===== config.mk =====
export PLATFORM = ihp-sg13g2
export DESIGN_NAME = call_stack
export DESIGN_NICKNAME = d
export VERILOG_FILES = /design/src/rtl/call_stack.sv
export SDC_FILE = /design/constraint.sdc
export NUM_CORES = 1
export LEC_CHECK = 0
export ABC_AREA = 1
export BUFFER_PORTS_ARGS = -buffer_cell sg13g2_buf_2
export CAP_MARGIN = 10
export CORE_ASPECT_RATIO = 0.75
export CORE_MARGIN = 25
export CORE_UTILIZATION = 55
export CTS_CLUSTER_SIZE = 5
export DETAILED_ROUTE_END_ITERATION = 8
export PLACE_DENSITY_LB_ADDON = 0.3
export SLEW_MARGIN = 20
export SYNTH_ARGS = -nofsm -noshare
export SYNTH_HDL_FRONTEND = slang
export SYNTH_SLANG_ARGS = --single-unit

===== constraint.sdc =====
create_clock -name clk -period 1.9 [get_ports clk]
set_input_delay 0.095 -clock clk [delete_from_list [all_inputs] [get_ports clk]]
set_output_delay 0.095 -clock clk [all_outputs]
set_load 0.01 [all_outputs]

===== src/rtl/call_stack.sv =====
// Return-address stack for the single-cycle CPU: a circular buffer with a top pointer and a count,
// replace-top on simultaneous push/pop, a selectable push-when-full policy and sticky error flags.
module call_stack #(
    parameter int WIDTH    = 10,
    parameter int DEPTH    = 16,
    parameter int OVF_MODE = 0
) (
    input  logic                         clk,
    input  logic                         reset,
    input  logic                         push,
    input  logic                         pop,
    input  logic [WIDTH-1:0]             din,
    input  logic                         clr_err,
    output logic [WIDTH-1:0]             dout,
    output logic [$clog2(DEPTH+1)-1:0]   count,
    output logic                         empty,
    output logic                         full,
    output logic                         overflow,
    output logic                         underflow
);
    localparam int PW = $clog2(DEPTH);
    localparam int CW = $clog2(DEPTH+1);

    // No handshake: push/pop are sampled at every rising edge and are never stalled.
    logic [WIDTH-1:0] mem [DEPTH];
    logic [PW-1:0]    top;
    logic [PW-1:0]    top_inc;
    logic [PW-1:0]    top_dec;
    logic [PW-1:0]    top_n;
    logic [CW-1:0]    count_n;
    logic [PW-1:0]    wr_idx;
    logic             wr_en;
    logic             set_ovf;
    logic             set_unf;

    // Explicit wrap so non-power-of-two depths stay inside the array.
    assign top_inc = (top == PW'(DEPTH-1)) ? '0 : top + PW'(1);
    assign top_dec = (top == '0) ? PW'(DEPTH-1) : top - PW'(1);

    assign empty = (count == '0);
    assign full  = (count == CW'(DEPTH));
    assign dout  = empty ? '0 : mem[top];

    always_comb begin
        wr_en   = 1'b0;
        wr_idx  = top_inc;
        top_n   = top;
        count_n = count;
        set_ovf = 1'b0;
        set_unf = 1'b0;
        case ({push, pop})
            2'b10: begin
                if (!full) begin
                    wr_en   = 1'b1;
                    top_n   = top_inc;
                    count_n = count + CW'(1);
                end else begin
                    set_ovf = 1'b1;
                    if (OVF_MODE == 1) begin
                        wr_en = 1'b1;
                        top_n = top_inc;
                    end
                end
            end
            2'b01: begin
                if (!empty) begin
                    top_n   = top_dec;
                    count_n = count - CW'(1);
                end else begin
                    set_unf = 1'b1;
                end
            end
            2'b11: begin
                if (!empty) begin
                    // Replace-top: a return immediately followed by a call, never an overflow.
                    wr_en  = 1'b1;
                    wr_idx = top;
                end else begin
                    set_unf = 1'b1;
                    wr_en   = 1'b1;
                    top_n   = top_inc;
                    count_n = CW'(1);
                end
            end
            default: ;
        endcase
    end

    always_ff @(posedge clk) begin
        if (wr_en) mem[wr_idx] <= din;
    end

    always_ff @(posedge clk or posedge reset) begin
        if (reset) begin
            top       <= '0;
            count     <= '0;
            overflow  <= 1'b0;
            underflow <= 1'b0;
        end else begin
            top   <= top_n;
            count <= count_n;
            // An error event in the same cycle as clr_err keeps the flag set.
            if (set_ovf)      overflow <= 1'b1;
            else if (clr_err) overflow <= 1'b0;
            if (set_unf)      underflow <= 1'b1;
            else if (clr_err) underflow <= 1'b0;
        end
    end

endmodule


==> impl_metrics.xml, run 1 <==
<?xml version="1.0" encoding="UTF-8"?>
<metrics>
  <group name="timing">
    <metric name="final_critical_path_required_period" unit="ns">1.78</metric>
    <metric name="layout_setup_ws" unit="ns">0.125</metric>
    <metric name="slew-limit-headroom" unit="%">86.9</metric>
    <metric name="pins_over_their_fanout_limit" unit="">1</metric>
    <metric name="fin_skew" unit="ns">0.00763</metric>
    <metric name="rsz_0062_raised_after_global_routing" unit="">no</metric>
    <metric name="setup-tns-final" unit="ns">0</metric>
    <metric name="finalMaxSlewViolations" unit="">0</metric>
    <metric name="final.period_utilization" unit="%">93.4</metric>
    <metric name="report.final.hold_viol_count" unit="">0</metric>
    <metric name="setup_viol_count_final" unit="">0</metric>
    <metric name="maxClockFrequency" unit="MHz">563</metric>
    <metric name="timing_worst_slew_pin_value" unit="ns">0.327</metric>
  </group>
  <group name="power_and_ir_drop">
    <metric name="pwr-share-comb" unit="%">33.8</metric>
    <metric name="power.share.sequential" unit="%">44.2</metric>
    <metric name="largest_vdd_supply_drop" unit="mV">16.9</metric>
    <metric name="internal_power" unit="mW">11.5</metric>
    <metric name="net_sw_share" unit="%">32.3</metric>
    <metric name="finalPower" unit="mW">17.0</metric>
    <metric name="p_clk_share" unit="%">22.0</metric>
    <metric name="p_switching" unit="mW">5.47</metric>
    <metric name="powerDensity" unit="nW/um^2">833</metric>
    <metric name="cellLeakagePower" unit="nW">708</metric>
  </group>
  <group name="run">
    <metric name="drv_cap" unit="">0</metric>
  </group>
  <group name="final_layout">
    <metric name="antennaDiodeCount" unit="">0</metric>
    <metric name="final_cell_area" unit="um^2">20400</metric>
    <metric name="n_fill_cell" unit="">1506</metric>
    <metric name="post_route_cells_drive_above_1_share" unit="%">13.3</metric>
    <metric name="finalNetCount" unit="">1465</metric>
    <metric name="area_delta_synth_final" unit="%">19.6</metric>
  </group>
  <group name="grt">
    <metric name="track_usage" unit="%">9.41</metric>
    <metric name="grt_overflow" unit="">0</metric>
    <metric name="grt_pass1_wl" unit="um">57300</metric>
    <metric name="grt_max_degree" unit="">17</metric>
    <metric name="via_count_of_the_first_global_routing_pass" unit="">8459</metric>
    <metric name="initial_antenna_violation_count" unit="">0</metric>
  </group>
  <group name="placed_design">
    <metric name="io_buffer_count" unit="">33</metric>
    <metric name="detailedPlace.worstSlack" unit="ns">0.172</metric>
    <metric name="post_dp_cell_area" unit="um^2">18500</metric>
    <metric name="gp_congestion" unit="">0.472</metric>
    <metric name="hpwlAfterDp" unit="um">28100</metric>
  </group>
  <group name="drt">
    <metric name="dr_total_vias" unit="">8253</metric>
    <metric name="wl_per_cell" unit="um">25.3</metric>
    <metric name="detail_route.iter0.violations" unit="">483</metric>
    <metric name="post_drt_via_cell_ratio" unit="">5.66</metric>
    <metric name="firstDrtPassIters" unit="">5</metric>
    <metric name="metal4_wirelength" unit="um">1590</metric>
    <metric name="wirelength_metal2" unit="um">18000</metric>
    <metric name="postRouteWirelength" unit="um">37000</metric>
    <metric name="drc_errors" unit="">0</metric>
    <metric name="drtAntennaViolNets" unit="">0</metric>
    <metric name="metal3WireLength" unit="um">17400</metric>
  </group>
  <group name="yosys">
    <metric name="seq_area_frac_synth" unit="%">49.2</metric>
    <metric name="syn_avg_cell_area" unit="um^2">14.9</metric>
    <metric name="synthDominantCellAreaShare" unit="%">49.2</metric>
    <metric name="synthDominantAreaCellType" unit="">dfrbpq_1</metric>
    <metric name="synth_comb_area_leader" unit="">simple AND/OR/NAND/NOR gates</metric>
    <metric name="ys.flop_type" unit="">dfrbpq_1</metric>
    <metric name="synth_compound_area_share" unit="%">5.59</metric>
    <metric name="synth_mux_area_share" unit="%">0</metric>
    <metric name="syn_area" unit="um^2">17000</metric>
    <metric name="syn-instance-count" unit="">1146</metric>
    <metric name="synth_most_common_cell" unit="">nand2_1</metric>
    <metric name="ys_warn_count" unit="">1</metric>
    <metric name="yosys.area_share.simple" unit="%">34.7</metric>
    <metric name="post_synth_most_frequent_cells" unit="">nand2_1 (244), dfrbpq_1 (171), nand3_1 (121), inv_1 (99), nor2_1 (99)</metric>
    <metric name="synth-xor-area-share" unit="%">0.853</metric>
    <metric name="netlist_top_cells_area" unit="">dfrbpq_1 (49%), nand2_1 (10%), nand3_1 (6.4%), nor2b_1 (4.5%), nor2_1 (4.2%)</metric>
    <metric name="synth-seq-cells" unit="">171</metric>
    <metric name="synth.lib_cells_used.distinct" unit="">30</metric>
  </group>
  <group name="critical_path">
    <metric name="regToRegStartpoint" unit="">count[1]$_DFFE_PP0P_</metric>
    <metric name="path_buf_inv" unit="">2</metric>
    <metric name="slowest_stage_cell_crit_path" unit="">dfrbpq_1</metric>
    <metric name="worst-endpoint-required" unit="ns">2.16</metric>
    <metric name="setup_crit_start" unit="">count[1]$_DFFE_PP0P_</metric>
    <metric name="cp_data_arrival_time" unit="ns">2.03</metric>
    <metric name="worst_setup_path_end_kind" unit="">flop</metric>
    <metric name="timing.setup.critical_path_class" unit="">flop to flop</metric>
    <metric name="critPathMostFrequentCell" unit="">nor2_2</metric>
    <metric name="critical_path.max_stage_delay" unit="ns">0.21</metric>
    <metric name="critical-path-top-delay-family" unit="">simple AND/OR/NAND/NOR gates</metric>
    <metric name="cp_cell_sequence" unit="">nor2_2, nand2_2, nor2_2, nor2_2, nor2_2, a21oi_2, nor2_2, buf_1, buf_1, nand3_1, nand2_1</metric>
    <metric name="timing.critical_path.fanout_max" unit="">8</metric>
    <metric name="start_kind" unit="">flop</metric>
  </group>
  <group name="cts">
    <metric name="clock-sinks" unit="">171</metric>
    <metric name="tritoncts.num_buffers" unit="">49</metric>
    <metric name="cts.htree.levels" unit="">5</metric>
    <metric name="clock_transition_at_the_registers_of_the_reported_paths" unit="ns">0.03</metric>
    <metric name="clockBufferDepth" unit="">3</metric>
    <metric name="clk_latency_worst_skew_pair" unit="ns">0.38</metric>
    <metric name="clock_tree.root_cell" unit="">buf_8</metric>
    <metric name="cts_tree" unit="">built</metric>
  </group>
  <group name="hold_path">
    <metric name="worst_hold_path_type" unit="">input port to flop</metric>
    <metric name="hold_path.startpoint" unit="">pop</metric>
  </group>
  <group name="floorplan">
    <metric name="start_util" unit="%">57.0</metric>
    <metric name="row_count" unit="">39</metric>
    <metric name="die_span_x" unit="um">253</metric>
    <metric name="dieArea" unit="um^2">51200</metric>
    <metric name="num_tap_cells" unit="">0</metric>
    <metric name="io_pins" unit="">34</metric>
    <metric name="placeableCoreArea" unit="um^2">29900</metric>
    <metric name="die_h" unit="um">202</metric>
  </group>
  <group name="run_status">
    <metric name="run_status" unit="">finished with violations</metric>
    <metric name="violated_checks" unit="">fanout limit</metric>
  </group>
</metrics>
## state kept, by name, summed over array words and instances, names as in the netlist
| signal | flops |
|---|---|
| count | 5 |
| top | 4 |
| overflow | 1 |
| mem | 160 |
| underflow | 1 |
## per-stage QoR
stage | hold WS, ns | instances | utilization (%)
floorplan | 0.169 | 1305 | -
global placement | 0.235 | 1383 | 62.0
detailed placement | 0.241 | 1383 | 62.0
CTS | 0.0286 | 1454 | 67.9
global route | 0.0584 | 1459 | 68.2
finish | 0.0520 | 1459 | 68.2
## path summary, 6_finish.rpt
path                                          to  cells after the start  slack [ns]
max                         mem[12][4]$_DFFE_PP_                     11        0.12
min                        underflow$_DFFE_PP0P_                      3        0.05
max reg2reg                 mem[12][4]$_DFFE_PP_                     11        0.12
min reg2reg                  mem[9][8]$_DFFE_PP_                      2        0.28
max in group asynchronous     top[2]$_DFFE_PP0P_                      4        1.23
min in group asynchronous   overflow$_DFFE_PP0P_                      3        0.37
## power groups by stage
stage	combinational [mW]	clock [mW]	sequential [mW]
after detailed placement	5.54	0	7.52
after global routing	6.33	3.91	7.61
after floorplan	3.98	0	7.32
after CTS	5.63	3.74	7.49
after global placement	5.44	0	7.49
final	5.73	3.73	7.50
## what timing repair did
action,CTS,global route
pin swaps,0,2
hold buffers,11,0
setup buffers,0,5
hold endpoints to repair,28,0
endpoints found under the setup margin,10,11
gates resized for setup,10,10
## metal layers
| metal | part of all wire, % | GRT usage [%] | vias up |
|---|---|---|---|
| Metal3 | 47 | 16.3 | 250 |
| Metal1 | - | - | 4285 |
| Metal2 | 49 | 21.7 | 3716 |
| Metal5 | 0.043 | 0 | - |
| Metal4 | 4.3 | 0.157 | 2 |
## cell families (layout without fill, tap and decap cells)
logic type,count (synthesis),in the layout
buffers and inverters,197,351
other,1,160
flip-flops,171,171
AND/OR/NAND/NOR,678,678
XOR/XNOR,10,10
AO/OA/AOI/OAI,89,89
## area by class of cell
type                    instances  area, um^2  share of cell area [%]
flip-flops and latches        171        8380                    41.2
tie cells                     160        1160                    5.70
repair buffers                190        1670                    8.23
multi-input cells             777        7020                    34.5
clock inverters                11        59.9                   0.294
clock buffers                  49        1500                    7.39
inverters                     101         555                    2.73
## worst min-delay path: stages
cell and delay, ns:
buf_2 0.08, inv_1 0.12, o21ai_1 0.09
## layout by cell type, fill, tap and decap left out, types with 45 or more instances in the layout
cell        n
a22oi_1    45
tiehi     160
buf_2      57
dfrbpq_1  170
buf_1     113
nor2b_1    84
nand2_1   243
nand3_1   121
inv_1     109
nor2_1     97
Power figures use the tool's default switching activity.
==> run 2: changes to the inputs <==
--- a/config.mk
+++ b/config.mk
@@ -5,7 +5,6 @@
 export SDC_FILE = /design/constraint.sdc
 export NUM_CORES = 1
 export LEC_CHECK = 0
-export ABC_AREA = 1
 export BUFFER_PORTS_ARGS = -buffer_cell sg13g2_buf_2
 export CAP_MARGIN = 10
 export CORE_ASPECT_RATIO = 0.75
==> constraint.sdc (replaced) <==
create_clock -name clk -period 1.95 [get_ports clk]
set_input_delay 0.0975 -clock clk [delete_from_list [all_inputs] [get_ports clk]]
set_output_delay 0.0975 -clock clk [all_outputs]
set_load 0.01 [all_outputs]
==> run 2 against run 1 <==
  * The flow still finishes with violations (fanout limit)
  * Count of clock-buffer cells in the layout unchanged
  * Critical path depth decreased by 3
  * Worst hold slack got worse by 0.0088 ns
  * Cell count decreased by 32%
  * Clock skew decreased by 0.0024 ns
  * Critical path type unchanged
  * Register-to-register slack about the same
  * Synthesized cell count decreased by 38%
  * Routed wire length decreased by 14%
==> impl_metrics.xml, run 2 <==
<?xml version="1.0" encoding="UTF-8"?>
<metrics>
  <group name="run_status">
    <metric name="run_status" unit="">finished with violations</metric>
    <metric name="violated_checks" unit="">fanout limit</metric>
  </group>
  <group name="critical_path">
    <metric name="cp_data_arrival_time" unit="ns">2.06</metric>
    <metric name="timing.critical_path.fanout_max" unit="">8</metric>
    <metric name="start_kind" unit="">flop</metric>
    <metric name="timing.setup.critical_path_class" unit="">flop to flop</metric>
    <metric name="cp_cell_sequence" unit="">or4_1, buf_1, buf_1, mux2_1, nand4_1, buf_1, o21ai_1, a221oi_1</metric>
    <metric name="r2r_slack" unit="ns">0.13</metric>
    <metric name="slowest_stage_cell_crit_path" unit="">nand4_1</metric>
    <metric name="critPathMostFrequentCell" unit="">buf_1</metric>
    <metric name="critical_path.max_stage_delay" unit="ns">0.25</metric>
    <metric name="worst_setup_path_end_kind" unit="">flop</metric>
    <metric name="worst-endpoint-required" unit="ns">2.18</metric>
  </group>
  <group name="power_and_ir_drop">
    <metric name="cellLeakagePower" unit="nW">715</metric>
    <metric name="p_clk_share" unit="%">22.3</metric>
    <metric name="powerDensity" unit="nW/um^2">834</metric>
    <metric name="power.share.sequential" unit="%">47.8</metric>
    <metric name="p_switching" unit="mW">3.91</metric>
    <metric name="internal_power" unit="mW">12.2</metric>
    <metric name="largest_vdd_supply_drop" unit="mV">17.2</metric>
    <metric name="finalPower" unit="mW">16.1</metric>
    <metric name="pwr-share-comb" unit="%">29.9</metric>
    <metric name="net_sw_share" unit="%">24.2</metric>
  </group>
  <group name="timing">
    <metric name="setup-tns-final" unit="ns">0</metric>
    <metric name="report.final.hold_viol_count" unit="">0</metric>
    <metric name="final_critical_path_required_period" unit="ns">1.82</metric>
    <metric name="slew-limit-headroom" unit="%">84.8</metric>
    <metric name="rsz_0062_raised_after_global_routing" unit="">no</metric>
    <metric name="finalMaxSlewViolations" unit="">0</metric>
    <metric name="maxClockFrequency" unit="MHz">549</metric>
    <metric name="timing_worst_slew_pin_value" unit="ns">0.380</metric>
    <metric name="pins_over_their_fanout_limit" unit="">1</metric>
    <metric name="setup_viol_count_final" unit="">0</metric>
    <metric name="final.period_utilization" unit="%">93.5</metric>
    <metric name="fin_skew" unit="ns">0.00526</metric>
  </group>
  <group name="yosys">
    <metric name="post_synth_most_frequent_cells" unit="">dfrbpq_1 (171), mux2_1 (150), mux4_1 (45), buf_1 (41), inv_1 (39)</metric>
    <metric name="syn-instance-count" unit="">708</metric>
    <metric name="ys_warn_count" unit="">1</metric>
    <metric name="netlist_top_cells_area" unit="">dfrbpq_1 (52%), mux2_1 (17%), mux4_1 (11%), a221oi_1 (2.2%), buf_1 (1.8%)</metric>
    <metric name="ys.flop_type" unit="">dfrbpq_1</metric>
    <metric name="synth_most_common_cell" unit="">dfrbpq_1</metric>
    <metric name="synth-seq-cells" unit="">171</metric>
    <metric name="synthDominantAreaCellType" unit="">dfrbpq_1</metric>
    <metric name="syn_area" unit="um^2">16200</metric>
    <metric name="seq_area_frac_synth" unit="%">51.7</metric>
    <metric name="syn_avg_cell_area" unit="um^2">22.9</metric>
    <metric name="synth.lib_cells_used.distinct" unit="">36</metric>
    <metric name="synthDominantCellAreaShare" unit="%">51.7</metric>
  </group>
  <group name="final_layout">
    <metric name="reg.largest.list" unit="">mem (160), count (5), top (4)</metric>
    <metric name="post_route_cells_drive_above_1_share" unit="%">11.6</metric>
    <metric name="n_fill_cell" unit="">1193</metric>
    <metric name="finalNetCount" unit="">1001</metric>
    <metric name="area_delta_synth_final" unit="%">19.4</metric>
    <metric name="final_cell_area" unit="um^2">19300</metric>
    <metric name="antennaDiodeCount" unit="">0</metric>
    <metric name="regMostFlops" unit="">mem</metric>
    <metric name="largest_reg_flops" unit="">160</metric>
    <metric name="layout.cells.most_common" unit="">dfrbpq_1</metric>
    <metric name="mostFrequentLayoutCells" unit="">dfrbpq_1 (171), tiehi (160), mux2_1 (150)</metric>
  </group>
  <group name="hold_path">
    <metric name="worst_hold_path_type" unit="">input port to flop</metric>
  </group>
  <group name="drt">
    <metric name="dr_total_vias" unit="">6324</metric>
    <metric name="drtAntennaViolNets" unit="">0</metric>
    <metric name="postRouteWirelength" unit="um">31800</metric>
    <metric name="drc_errors" unit="">0</metric>
    <metric name="firstDrtPassIters" unit="">4</metric>
    <metric name="wl_per_cell" unit="um">32.0</metric>
    <metric name="detail_route.iter0.violations" unit="">349</metric>
    <metric name="post_drt_via_cell_ratio" unit="">6.36</metric>
  </group>
  <group name="floorplan">
    <metric name="io_pins" unit="">34</metric>
    <metric name="placeableCoreArea" unit="um^2">28300</metric>
    <metric name="row_count" unit="">38</metric>
    <metric name="num_tap_cells" unit="">0</metric>
    <metric name="start_util" unit="%">57.2</metric>
    <metric name="dieArea" unit="um^2">49300</metric>
    <metric name="die_span_x" unit="um">248</metric>
    <metric name="die_h" unit="um">199</metric>
  </group>
  <group name="grt">
    <metric name="grt_pass1_wl" unit="um">48600</metric>
    <metric name="initial_antenna_violation_count" unit="">0</metric>
    <metric name="via_count_of_the_first_global_routing_pass" unit="">6657</metric>
    <metric name="grt_overflow" unit="">0</metric>
    <metric name="track_usage" unit="%">8.60</metric>
    <metric name="grt_max_degree" unit="">17</metric>
  </group>
  <group name="cts">
    <metric name="tritoncts.num_buffers" unit="">49</metric>
    <metric name="cts.htree.levels" unit="">5</metric>
    <metric name="clk_latency_worst_skew_pair" unit="ns">0.37</metric>
    <metric name="cts_tree" unit="">built</metric>
    <metric name="clock-sinks" unit="">171</metric>
    <metric name="clock_transition_at_the_registers_of_the_reported_paths" unit="ns">0.03</metric>
    <metric name="clock_tree.root_cell" unit="">buf_8</metric>
    <metric name="clockBufferDepth" unit="">3</metric>
  </group>
  <group name="placed_design">
    <metric name="post_dp_cell_area" unit="um^2">17600</metric>
    <metric name="hpwlAfterDp" unit="um">23700</metric>
    <metric name="io_buffer_count" unit="">33</metric>
    <metric name="gp_congestion" unit="">0.473</metric>
  </group>
  <group name="run">
    <metric name="drv_cap" unit="">0</metric>
  </group>
</metrics>
[run 2: path summary, 6_finish.rpt]
kind	startpoint	end	cells after the start
max reg2reg	count[3]$_DFFE_PP0P_	mem[0][6]$_DFFE_PP_	8
min	pop	overflow$_DFFE_PP0P_	3
min reg2reg	overflow$_DFFE_PP0P_	overflow$_DFFE_PP0P_	2
min in group asynchronous	reset	count[3]$_DFFE_PP0P_	3
max	count[3]$_DFFE_PP0P_	mem[0][6]$_DFFE_PP_	8
max in group asynchronous	reset	top[2]$_DFFE_PP0P_	4
[run 2: per-layer routing]
layer | vias up | routed length, um | track usage, %
Metal5 | - | 4 | 0
Metal3 | 243 | 14600 | 14.3
Metal2 | 2920 | 15600 | 20.5
Metal4 | 2 | 1650 | 0.336
Metal1 | 3159 | - | -
[run 2: cells by family (layout without fill, tap and decap cells)]
kind of cell | after synthesis | in the layout | synth area share (%)
flops | 171 | 171 | 51.7
buf+inv | 120 | 248 | 6.79
simple gates | 130 | 130 | 7.85
compound gates | 88 | 88 | 5.95
mux | 195 | 195 | 27.4
other cells | 1 | 160 | 0.0448
xor+xnor | 3 | 3 | 0.269
[run 2: metrics by stage]
step | hold slack [ns] | utilization, % | setup WS (ns) | cells
after floorplan | 0.231 | - | 0.463 | 867
after global placement | 0.275 | 62.0 | 0.242 | 923
after detailed placement | 0.290 | 62.0 | 0.158 | 923
after CTS | 0.0215 | 68.2 | 0.00404 | 995
after global routing | 0.0325 | 68.2 | 0.00593 | 995
final | 0.0432 | 68.2 | 0.127 | 995
[run 2: worst max-delay path: cells and delay by family (launching register included)]
| kind | cells | cell delay [ns] |
|---|---|---|
| AOI/OAI and AO/OA | 2 | 0.24 |
| buffers and inverters | 3 | 0.56 |
| DFF | 1 | 0.21 |
| muxes | 1 | 0.18 |
| and+or+nand+nor | 2 | 0.49 |
[run 2: timing repair]
item	in CTS	in global routing
resized for setup	2	7
pin swaps	1	0
endpoints found under the hold margin	28	0
setup buffers	2	0
hold buffers	10	0
setup endpoints to repair	6	9
[run 2: power by group through the flow]
stage / combinational (mW) / clock [mW] / sequential, mW
after global routing: 5.19 / 3.78 / 7.82
after detailed placement: 4.73 / 0 / 7.74
after global placement: 4.62 / 0 / 7.66
final: 4.82 / 3.59 / 7.71
after CTS: 4.80 / 3.61 / 7.71
after floorplan: 3.83 / 0 / 7.44
[run 2: area by class of cell]
class	instances	area [um^2]	share of cell area [%]
inverter	41	227	1.17
timing repair buffer	147	1300	6.70
sequential	171	8380	43.3
clock inverter	11	59.9	0.310
tie	160	1160	6.00
multi-input combinational	416	6720	34.7
clock buffer	49	1500	7.78
==> run 3: changes to the inputs <==
--- a/config.mk
+++ b/config.mk
@@ -9,7 +9,7 @@
 export CAP_MARGIN = 10
 export CORE_ASPECT_RATIO = 0.75
 export CORE_MARGIN = 25
-export CORE_UTILIZATION = 55
+export CORE_UTILIZATION = 31
 export CTS_CLUSTER_SIZE = 5
 export DETAILED_ROUTE_END_ITERATION = 8
 export PLACE_DENSITY_LB_ADDON = 0.3
==> constraint.sdc (replaced) <==
create_clock -name clk -period 2.1 [get_ports clk]
set_input_delay 0.105 -clock clk [delete_from_list [all_inputs] [get_ports clk]]
set_output_delay 0.105 -clock clk [all_outputs]
set_load 0.01 [all_outputs]
==> run 3 against run 2 <==
  * The flow still finishes with violations (fanout limit)
  * Combinational power is 6.4% lower
  * Critical endpoint is now dout[0]
  * Register-to-register slack gained 0.17 ns
  * Sequential share of layout area about the same
  * Routed wire length grew 4.2%
  * Critical path type is now flop to primary output
  * Largest cell class unchanged
  * Via count down 4.5%
==> impl_metrics.xml, run 3 (synthesis gave the netlist of run 2 again) <==
<?xml version="1.0" encoding="UTF-8"?>
<metrics>
  <group name="cts">
    <metric name="clockBufferDepth" unit="">3</metric>
    <metric name="tritoncts.num_buffers" unit="">49</metric>
    <metric name="clk_latency_worst_skew_pair" unit="ns">0.38</metric>
    <metric name="clock-sinks" unit="">171</metric>
    <metric name="clock_transition_at_the_registers_of_the_reported_paths" unit="ns">0.03</metric>
    <metric name="cts.htree.levels" unit="">5</metric>
    <metric name="clock_tree.root_cell" unit="">buf_8</metric>
    <metric name="cts_tree" unit="">built</metric>
  </group>
  <group name="timing">
    <metric name="final.period_utilization" unit="%">92.8</metric>
    <metric name="finalMaxSlewViolations" unit="">0</metric>
    <metric name="maxClockFrequency" unit="MHz">513</metric>
    <metric name="slew-limit-headroom" unit="%">84.9</metric>
    <metric name="setup-tns-final" unit="ns">0</metric>
    <metric name="fin_skew" unit="ns">0.00895</metric>
    <metric name="setup_viol_count_final" unit="">0</metric>
    <metric name="rsz_0062_raised_after_global_routing" unit="">no</metric>
    <metric name="final_critical_path_required_period" unit="ns">1.95</metric>
    <metric name="report.final.hold_viol_count" unit="">0</metric>
    <metric name="timing_worst_slew_pin_value" unit="ns">0.377</metric>
    <metric name="pins_over_their_fanout_limit" unit="">1</metric>
  </group>
  <group name="floorplan">
    <metric name="start_util" unit="%">31.9</metric>
    <metric name="io_pins" unit="">34</metric>
    <metric name="num_tap_cells" unit="">0</metric>
    <metric name="row_count" unit="">51</metric>
    <metric name="die_span_x" unit="um">314</metric>
    <metric name="dieArea" unit="um^2">77800</metric>
    <metric name="placeableCoreArea" unit="um^2">50700</metric>
    <metric name="die_h" unit="um">248</metric>
  </group>
  <group name="final_layout">
    <metric name="regMostFlops" unit="">mem</metric>
    <metric name="antennaDiodeCount" unit="">0</metric>
    <metric name="reg.largest.list" unit="">mem (160), count (5), top (4)</metric>
    <metric name="final_util" unit="%">38.1</metric>
    <metric name="mostFrequentLayoutCells" unit="">dfrbpq_1 (171), tiehi (160), mux2_1 (150)</metric>
    <metric name="finalNetCount" unit="">1001</metric>
    <metric name="area_delta_synth_final" unit="%">19.4</metric>
    <metric name="n_fill_cell" unit="">3076</metric>
    <metric name="final-instance-count-excl-fill" unit="">995</metric>
    <metric name="largest_reg_flops" unit="">160</metric>
    <metric name="final_cell_area" unit="um^2">19300</metric>
    <metric name="layout.cells.most_common" unit="">dfrbpq_1</metric>
    <metric name="post_route_cells_drive_above_1_share" unit="%">11.3</metric>
  </group>
  <group name="grt">
    <metric name="via_count_of_the_first_global_routing_pass" unit="">6752</metric>
    <metric name="grt_overflow" unit="">0</metric>
    <metric name="initial_antenna_violation_count" unit="">0</metric>
    <metric name="grt_pass1_wl" unit="um">49800</metric>
    <metric name="grt_max_degree" unit="">17</metric>
    <metric name="track_usage" unit="%">5.68</metric>
  </group>
  <group name="placed_design">
    <metric name="hpwlAfterDp" unit="um">24200</metric>
    <metric name="dpl.cell_count" unit="">924</metric>
    <metric name="io_buffer_count" unit="">33</metric>
    <metric name="gp_congestion" unit="">0.495</metric>
    <metric name="post_dp_cell_area" unit="um^2">17600</metric>
  </group>
  <group name="drt">
    <metric name="post_drt_via_cell_ratio" unit="">6.07</metric>
    <metric name="drtAntennaViolNets" unit="">0</metric>
    <metric name="wl_per_cell" unit="um">33.4</metric>
    <metric name="postRouteWirelength" unit="um">33200</metric>
    <metric name="drc_errors" unit="">0</metric>
    <metric name="detail_route.iter0.violations" unit="">230</metric>
    <metric name="dr_total_vias" unit="">6042</metric>
    <metric name="firstDrtPassIters" unit="">4</metric>
  </group>
  <group name="power_and_ir_drop">
    <metric name="largest_vdd_supply_drop" unit="mV">15.4</metric>
    <metric name="internal_power" unit="mW">11.3</metric>
    <metric name="cellLeakagePower" unit="nW">2080</metric>
    <metric name="net_sw_share" unit="%">24.3</metric>
    <metric name="powerDensity" unit="nW/um^2">775</metric>
    <metric name="pwr-share-comb" unit="%">30.1</metric>
    <metric name="power.share.sequential" unit="%">47.4</metric>
    <metric name="finalPower" unit="mW">15.0</metric>
    <metric name="p_switching" unit="mW">3.64</metric>
    <metric name="p_clk_share" unit="%">22.6</metric>
  </group>
  <group name="run_status">
    <metric name="run_status" unit="">finished with violations</metric>
    <metric name="violated_checks" unit="">fanout limit</metric>
  </group>
  <group name="critical_path">
    <metric name="critical-path-top-delay-family" unit="">buffers and inverters</metric>
    <metric name="critical_path.max_stage_delay" unit="ns">0.33</metric>
    <metric name="path_buf_inv" unit="">3</metric>
    <metric name="worst_setup_path_end_kind" unit="">primary output</metric>
    <metric name="cp_cell_sequence" unit="">buf_1, buf_1, mux4_1, mux4_1, and2_1, buf_2</metric>
    <metric name="timing.critical_path.fanout_max" unit="">6</metric>
    <metric name="timing.setup.critical_path_class" unit="">flop to primary output</metric>
    <metric name="worst-endpoint-required" unit="ns">2.00</metric>
    <metric name="cp_data_arrival_time" unit="ns">1.84</metric>
    <metric name="slowest_stage_cell_crit_path" unit="">mux4_1</metric>
    <metric name="start_kind" unit="">flop</metric>
  </group>
  <group name="hold_path">
    <metric name="worst_hold_path_type" unit="">input port to asynchronous set/reset pin</metric>
  </group>
  <group name="run">
    <metric name="drv_cap" unit="">0</metric>
  </group>
</metrics>
==> run 3: cell count changes in the layout (fill, tap and decap cells not counted) <==
cell / previous run / this run
buf_4: 2 / 1
buf_2: 50 / 47
buf_1: 83 / 86
buf_8: 35 / 36
==> run 3: power by group through the flow <==
stage / logic [mW] / registers, mW / clock network [mW]
final: 4.51 / 7.10 / 3.38
after global routing: 4.91 / 7.23 / 3.55
after CTS: 4.55 / 7.11 / 3.41
after detailed placement: 4.49 / 7.14 / 0
after global placement: 4.47 / 7.15 / 0
after floorplan: 3.56 / 6.91 / 0
==> run 3: per-layer routing <==
metal,routed length [um],track usage (%),share of wire [%]
Metal5,18,0,0.054
Metal4,276,0.0548,0.83
Metal3,18400,11.6,56
Metal2,14500,10.9,44
==> run 3: what timing repair did <==
item                       CTS  global route
hold endpoints to repair    33             0
hold buffers                10             0
gates resized for setup      1             6
setup buffers                0             1
setup endpoints to repair    5             9
pin swaps                    0             1
==> run 3: final timing paths <==
path	depth (start not counted)	start	slack [ns]	to
min in group clk	3	push	0.09	overflow$_DFFE_PP0P_
worst min-delay path	2	reset	0.05	count[3]$_DFFE_PP0P_
worst max-delay path	6	top[0]$_DFFE_PP0P_	0.15	dout[0]
worst min register to register	2	overflow$_DFFE_PP0P_	0.30	overflow$_DFFE_PP0P_
worst max register to register	7	count[3]$_DFFE_PP0P_	0.30	mem[12][8]$_DFFE_PP_
max in group asynchronous	3	reset	1.73	top[3]$_DFFE_PP0P_
==> run 3: stage by stage <==
stage | setup WS, ns | hold slack (ns)
after floorplan | 0.613 | 0.238
after global placement | 0.328 | 0.276
after detailed placement | 0.317 | 0.304
after CTS | 0.00211 | 0.0373
after global routing | 0.0228 | 0.0378
final | 0.151 | 0.0525
==> run 3: layout make-up <==
cell class / count / area (um^2) / area share [%]
Multi-Input combinational cell: 416 / 6720 / 34.7
Clock inverter: 11 / 59.9 / 0.310
Tie cell: 160 / 1160 / 6.00
Sequential cell: 171 / 8380 / 43.3
Clock buffer: 49 / 1500 / 7.78
Timing Repair Buffer: 147 / 1300 / 6.72
Inverter: 41 / 227 / 1.17
